### config.mk
export PLATFORM = asap7
export DESIGN_NAME = pc_fetch_unit_flat
export DESIGN_NICKNAME = d
export VERILOG_FILES = /design/src/rtl/pc_fetch_unit_if.sv /design/src/rtl/pc_fetch_unit.sv /design/src/flat_wrapper.sv
export SDC_FILE = /design/constraint.sdc
export NUM_CORES = 1
export LEC_CHECK = 0
export ABC_AREA = 0
export ABC_CLOCK_PERIOD_IN_PS = 592
export BUFFER_PORTS_ARGS = -buffer_cell BUFx2_ASAP7_75t_R
export CAP_MARGIN = 15
export CORE_AREA = 1 1 17.4 17.6
export CORNER = TC
export CTS_CLUSTER_SIZE = 16
export DETAILED_ROUTE_END_ITERATION = 12
export DIE_AREA = 0 0 18.4 18.6
export PLACE_DENSITY_LB_ADDON = 0.1
export SLEW_MARGIN = 15
export SYNTH_ARGS = -nofsm -noshare
export SYNTH_HDL_FRONTEND = slang
export SYNTH_SLANG_ARGS = --single-unit
### constraint.sdc
# times in ps, capacitances in fF
create_clock -name CLK -period 592 [get_ports CLK]
set_input_delay 0 -clock CLK [delete_from_list [all_inputs] [get_ports CLK]]
set_output_delay 0 -clock CLK [all_outputs]
set_load 2 [all_outputs]
### src/rtl/pc_fetch_unit_if.sv
// ---------------------------------------------------------------------------
// pc_fetch_unit_if
// Groups every non-clock signal of the fetch unit: the redirect request from
// the EX-stage branch/jump controller, the hazard stall, the instruction
// memory handshake, the IF/ID fields and the flush/stall pipeline controls.
//
// modport master : the fetch unit itself (drives IMEM_READ/ADDRESS, IF/ID,
//                  FLUSH, STALL_OUT; samples redirect, stall and memory)
// modport slave  : the surrounding pipeline and instruction memory
// ---------------------------------------------------------------------------
interface pc_fetch_unit_if;
  logic        BRANCH_SEL;
  logic [31:0] B_PC;
  logic        HAZARD_STALL;
  logic        IMEM_BUSYWAIT;
  logic [31:0] IMEM_INSTR;
  logic        IMEM_READ;
  logic [31:0] IMEM_ADDRESS;
  logic [31:0] PC;
  logic [31:0] PC_4;
  logic [31:0] INSTRUCTION;
  logic        IF_VALID;
  logic        FLUSH;
  logic        STALL_OUT;

  modport master (
    input  BRANCH_SEL, B_PC, HAZARD_STALL, IMEM_BUSYWAIT, IMEM_INSTR,
    output IMEM_READ, IMEM_ADDRESS, PC, PC_4, INSTRUCTION, IF_VALID,
           FLUSH, STALL_OUT
  );

  modport slave (
    output BRANCH_SEL, B_PC, HAZARD_STALL, IMEM_BUSYWAIT, IMEM_INSTR,
    input  IMEM_READ, IMEM_ADDRESS, PC, PC_4, INSTRUCTION, IF_VALID,
           FLUSH, STALL_OUT
  );
endinterface

### src/rtl/pc_fetch_unit.sv
// ---------------------------------------------------------------------------
// pc_fetch_unit
// Owns the fetch PC, issues instruction-memory reads with a busy-wait
// handshake, loads the IF/ID register and handles branch/jump redirects.
//
// Ports:
//   CLK    : system clock, rising edge
//   RESET  : asynchronous active-low reset
//   bus    : pc_fetch_unit_if.master
//            BRANCH_SEL/B_PC   redirect request and target
//            HAZARD_STALL      hold fetch (load-use)
//            IMEM_BUSYWAIT     current read still outstanding
//            IMEM_INSTR        returned word (valid when not busy)
//            IMEM_READ         read request (FETCH and REDIR_WAIT)
//            IMEM_ADDRESS      fetch address = F_PC
//            PC/PC_4/INSTRUCTION/IF_VALID  IF/ID fields
//            FLUSH             combinational clear of IF/ID and ID/EX
//            STALL_OUT         combinational freeze of upstream registers
// ---------------------------------------------------------------------------
module pc_fetch_unit #(
  parameter logic [31:0] RESET_PC  = 32'h0000_0000,
  parameter logic [31:0] NOP_INSTR = 32'h0000_0013
) (
  input  logic             CLK,
  input  logic             RESET,
  pc_fetch_unit_if.master  bus
);

  typedef enum logic [1:0] {
    IDLE       = 2'd0,
    FETCH      = 2'd1,
    REDIR_WAIT = 2'd2
  } state_t;

  state_t      state_q, state_d;
  logic [31:0] f_pc_q, f_pc_d;
  logic [31:0] pc_q, pc_d;
  logic [31:0] pc_4_q, pc_4_d;
  logic [31:0] instr_q, instr_d;
  logic        if_valid_q, if_valid_d;
  logic [31:0] redir_pc_q, redir_pc_d;

  // Redirect target word-aligned; the low bits are simply dropped.
  logic [31:0] b_tgt;
  logic [31:0] redir_tgt;

  assign b_tgt = bus.B_PC & 32'hFFFF_FFFC;

  always_comb begin
    state_d    = state_q;
    f_pc_d     = f_pc_q;
    pc_d       = pc_q;
    pc_4_d     = pc_4_q;
    instr_d    = instr_q;
    if_valid_d = if_valid_q;
    redir_pc_d = redir_pc_q;
    redir_tgt  = redir_pc_q;

    case (state_q)
      IDLE: begin
        // Memory status is irrelevant here; no read is issued yet.
        state_d = FETCH;
      end

      FETCH: begin
        if (bus.BRANCH_SEL) begin
          instr_d    = NOP_INSTR;
          if_valid_d = 1'b0;
          if (!bus.IMEM_BUSYWAIT) begin
            f_pc_d = b_tgt;
          end else begin
            // Keep the address stable for the outstanding read and park
            // the target until memory finishes.
            redir_pc_d = b_tgt;
            state_d    = REDIR_WAIT;
          end
        end else if (!bus.IMEM_BUSYWAIT && !bus.HAZARD_STALL) begin
          instr_d    = bus.IMEM_INSTR;
          pc_d       = f_pc_q;
          pc_4_d     = f_pc_q + 32'd4;
          if_valid_d = 1'b1;
          f_pc_d     = f_pc_q + 32'd4;
        end
      end

      REDIR_WAIT: begin
        // A late redirect overrides the parked one (last target wins).
        if (bus.BRANCH_SEL) begin
          redir_pc_d = b_tgt;
          redir_tgt  = b_tgt;
        end
        // The word returned for the abandoned address is dropped.
        if (!bus.IMEM_BUSYWAIT) begin
          f_pc_d  = redir_tgt;
          state_d = FETCH;
        end
      end

      default: begin
        state_d = IDLE;
      end
    endcase
  end

  always_ff @(posedge CLK or negedge RESET) begin
    if (!RESET) begin
      state_q    <= IDLE;
      f_pc_q     <= RESET_PC;
      pc_q       <= RESET_PC;
      pc_4_q     <= RESET_PC + 32'd4;
      instr_q    <= NOP_INSTR;
      if_valid_q <= 1'b0;
      redir_pc_q <= 32'h0000_0000;
    end else begin
      state_q    <= state_d;
      f_pc_q     <= f_pc_d;
      pc_q       <= pc_d;
      pc_4_q     <= pc_4_d;
      instr_q    <= instr_d;
      if_valid_q <= if_valid_d;
      redir_pc_q <= redir_pc_d;
    end
  end

  assign bus.IMEM_READ    = (state_q != IDLE);
  assign bus.IMEM_ADDRESS = f_pc_q;
  assign bus.PC           = pc_q;
  assign bus.PC_4         = pc_4_q;
  assign bus.INSTRUCTION  = instr_q;
  assign bus.IF_VALID     = if_valid_q;
  assign bus.FLUSH        = bus.BRANCH_SEL | (state_q == REDIR_WAIT);
  assign bus.STALL_OUT    = (state_q == FETCH) & bus.IMEM_BUSYWAIT & ~bus.BRANCH_SEL;

endmodule

### src/flat_wrapper.sv
// flat-port wrapper written by rule: the top's interface ports become plain ports
module pc_fetch_unit_flat 
#(
  parameter logic [31:0] RESET_PC  = 32'h0000_0000,
  parameter logic [31:0] NOP_INSTR = 32'h0000_0013
)
  (CLK, RESET, bus_BRANCH_SEL, bus_B_PC, bus_HAZARD_STALL, bus_IMEM_BUSYWAIT, bus_IMEM_INSTR, bus_IMEM_READ, bus_IMEM_ADDRESS, bus_PC, bus_PC_4, bus_INSTRUCTION, bus_IF_VALID, bus_FLUSH, bus_STALL_OUT);
  pc_fetch_unit_if bus_i ();
  input  logic CLK;
  input  logic RESET;
  input wire logic [$bits(bus_i.BRANCH_SEL)-1:0] bus_BRANCH_SEL;
  input wire logic [$bits(bus_i.B_PC)-1:0] bus_B_PC;
  input wire logic [$bits(bus_i.HAZARD_STALL)-1:0] bus_HAZARD_STALL;
  input wire logic [$bits(bus_i.IMEM_BUSYWAIT)-1:0] bus_IMEM_BUSYWAIT;
  input wire logic [$bits(bus_i.IMEM_INSTR)-1:0] bus_IMEM_INSTR;
  output wire logic [$bits(bus_i.IMEM_READ)-1:0] bus_IMEM_READ;
  output wire logic [$bits(bus_i.IMEM_ADDRESS)-1:0] bus_IMEM_ADDRESS;
  output wire logic [$bits(bus_i.PC)-1:0] bus_PC;
  output wire logic [$bits(bus_i.PC_4)-1:0] bus_PC_4;
  output wire logic [$bits(bus_i.INSTRUCTION)-1:0] bus_INSTRUCTION;
  output wire logic [$bits(bus_i.IF_VALID)-1:0] bus_IF_VALID;
  output wire logic [$bits(bus_i.FLUSH)-1:0] bus_FLUSH;
  output wire logic [$bits(bus_i.STALL_OUT)-1:0] bus_STALL_OUT;
  assign bus_i.BRANCH_SEL = bus_BRANCH_SEL;
  assign bus_i.B_PC = bus_B_PC;
  assign bus_i.HAZARD_STALL = bus_HAZARD_STALL;
  assign bus_i.IMEM_BUSYWAIT = bus_IMEM_BUSYWAIT;
  assign bus_i.IMEM_INSTR = bus_IMEM_INSTR;
  assign bus_IMEM_READ = bus_i.IMEM_READ;
  assign bus_IMEM_ADDRESS = bus_i.IMEM_ADDRESS;
  assign bus_PC = bus_i.PC;
  assign bus_PC_4 = bus_i.PC_4;
  assign bus_INSTRUCTION = bus_i.INSTRUCTION;
  assign bus_IF_VALID = bus_i.IF_VALID;
  assign bus_FLUSH = bus_i.FLUSH;
  assign bus_STALL_OUT = bus_i.STALL_OUT;
  pc_fetch_unit #(.RESET_PC(RESET_PC), .NOP_INSTR(NOP_INSTR)) u_core (.CLK(CLK), .RESET(RESET), .bus(bus_i));
endmodule
==> impl_metrics.ini <==
[power_and_ir_drop]
peakVddDrop_uv = 3970
p_comb_frac = 0.375
power_density_nw_per_um2 = 7310
swShare = 0.342
p_int_mw = 0.786
p_seq_frac = 0.404
p_sw_mw = 0.409
p_leak_nw = 114
power.share.clock = 0.221

[floorplanning]
die_w_um = 18.4
rows = 61
coreArea_um2 = 269
initial_core_util = 0.443
fp.dieArea_um2 = 342
io_pins = 201
die_h_um = 18.6

[yosys]
seq_area_frac_synth = 0.511
ys_seq_elements = 161
synth_flop_cell = DFFASRHQNx1
netlist.area_leader.share = 0.511
synth_top_cell_by_area = DFFASRHQNx1
async_reset_ff_frac = 1.00
synth_area_leaders = DFFASRHQNx1 (51%), OA21x2 (6.6%), INVx1 (6.2%)
avgSynthCellArea_um2 = 0.145
synthDistinctLibCells = 37
syn_area_um2 = 119
postSynthCellCount = 825
ys_warn_count = 1

[worst_setup_path]
rr_worst_depth = 6
cp.required_ps = 667
critPathCaptureType = flop
timing.rr.start = u_core.state_q[0]
reg2reg_slack_ps = 145
crit_type = reg -> reg
cp-start-kind = flop
path_max_fanout = 55
worstPathArrival_ps = 522
reg2reg_to = u_core.bus.IMEM_ADDRESS[16]

[route]
wl_per_cell_um = 1.92
route.detailed.drc = 0
firstDrtPassIters = 4
vias = 9944
drtAntennaViolNets = 0
wirelength_um = 2950
routed_via_density = 6.48
drtIter0Drc = 316

[timing]
hold_slack_ps = -1.23
fmax_ghz = 2.24
finClkSkew_ps = 6.48
timing.final.crit_share = 0.755
period_minus_slack_ps = 447
finalSetupViolations = 0
rsz0062_at_grt = no
final.setup.tns_ps = 0
hold_viol_final = 2
drv_slew = 0
maxSlewHeadroom = 0.221
tightest_slew_ps = 249

[placement]
gp_congestion = 0.563
portBuffers = 198
dpl.hpwl_um = 1890

[finish]
area_growth_syn_to_layout_pct = 36.9
final_common_cell = BUFx2
diodes = 0
nNetsFinal = 1472
final_cell_mix = BUFx2 (456), INVx1 (169), DFFASRHQNx1 (161), TIEHIx1 (161), NAND2x1 (79)
drive_gt1_frac = 0.449

[hold_path]
hold_path_class = in -> async

[clocking]
cts.reportedPaths.clkPinSlew_ps = 17
cts_tree = done
cts_buffers = 17
insertion_delay_ps = 85
clockRootBuffer = BUFx4
cts_buffer_depth = 2
cts.sinks = 161
cts_max_level = 4
cts_setup_buffers = 0

[status]
status = complete, but fails checks
violations = negative hold slack

[global_route]
globalRoute.totalOverflow = 0
track_usage = 0.103
grt_max_degree = 123
grt_pass1_wl_um = 4550
grt_pass1_vias = 8987

[flow_run]
maxCapViolCount = 0
[critical path: stages, from the launching register on]
cell	delay, ps
DFFASRHQNx1	86
INVx1	41
OA21x2	105
INVx1	68
OR5x1	61
OA211x2	41
OA21x2	25
[stage by stage]
step	instance area [um2]	cells	worst slack, ps	util	power, mW
6_report	164	1535	145	0.607	1.20
4_1_cts	163	1532	155	0.606	1.20
5_1_grt	164	1535	139	0.607	1.24
3_3_place_gp	140	1247	162	0.520	0.887
3_5_place_dp	140	1247	163	0.520	0.890
2_1_floorplan	126	985	261	-	0.768
[worst max path at each step]
| stage | start | endpoint | slack [ps] | depth (start not counted) |
|---|---|---|---|---|
| global placement | u_core.state_q[0] | u_core.bus.IMEM_ADDRESS[16] | 162 | 6 |
| CTS | u_core.state_q[0] | u_core.bus.IMEM_ADDRESS[16] | 155 | 6 |
| floorplan | u_core.bus.IMEM_ADDRESS[2] | u_core.bus.IMEM_ADDRESS[24] | 261 | 8 |
| global route | u_core.state_q[0] | u_core.bus.IMEM_ADDRESS[16] | 139 | 6 |
| finish | u_core.state_q[0] | u_core.bus.IMEM_ADDRESS[16] | 145 | 6 |
| detailed placement | u_core.state_q[0] | u_core.bus.IMEM_ADDRESS[16] | 163 | 6 |
[cell families after synthesis]
group | Yosys count | synth area share
compound gates | 233 | 0.225
xor+xnor | 11 | 0.0150
buf+inv | 232 | 0.105
flops | 161 | 0.511
other cells | 1 | 0.000366
simple gates | 187 | 0.144
[power groups by stage]
| stage | logic (mW) | clock network (mW) | registers (mW) |
|---|---|---|---|
| floorplan | 0.298 | 0 | 0.470 |
| global placement | 0.400 | 0 | 0.488 |
| detailed placement | 0.402 | 0 | 0.489 |
| CTS | 0.450 | 0.267 | 0.482 |
| global route | 0.471 | 0.276 | 0.488 |
| finish | 0.449 | 0.264 | 0.482 |
[routing by layer]
metal | wire (um) | global-route usage
M2 | 1210 | 0.258
M3 | 1340 | 0.193
M5 | 94 | 0.0226
M7 | 0 | 0
M6 | 0 | 0
M4 | 310 | 0.0336
[registers in the layout, summed over array words and instances (netlist names)]
register	count
u_core.bus.PC_4	30
u_core.bus.INSTRUCTION	32
u_core.bus.IF_VALID	1
u_core.bus.IMEM_ADDRESS	32
u_core.state_q	2
u_core.redir_pc_q	32
u_core.bus.PC	32
[cell usage after synthesis, types with 3 or more instances]
library cell,instances
BUFx2,52
AND2x2,32
AO32x1,30
NOR3x1,4
AND5x1,3
NAND2x1,79
OR4x1,10
AO222x2,9
OAI21x1,10
OR5x1,5
AOI22x1,12
AND3x1,13
INVx1,169
OAI22x1,5
OA21x2,77
OA211x2,6
AO22x1,9
AO221x1,14
BUFx3,5
XNOR2x2,9
NOR2x1,12
DFFASRHQNx1,161
AND4x1,7
OR2x2,5
AO21x1,43
OR3x1,14
BUFx6f,6
AOI21x1,11
[cell type report]
| cell class | count | area (um2) |
|---|---|---|
| multi-input cells | 431 | 45.9 |
| repair buffers | 462 | 34.0 |
| inverters | 169 | 7.39 |
| fillers | 1549 | 106 |
| flip-flops and latches | 161 | 61.0 |
| tie cells | 161 | 7.04 |
| clock inverters | 9 | 0.714 |
| clock buffers | 20 | 3.92 |
| well taps | 122 | 3.56 |
[repair_timing]
action / CTS / global route
hold endpoints to repair: 133 / 3
gates resized for setup: 0 / 0
hold buffers: 256 / 3
No activity file was read; power rests on OpenSTA's default activity.
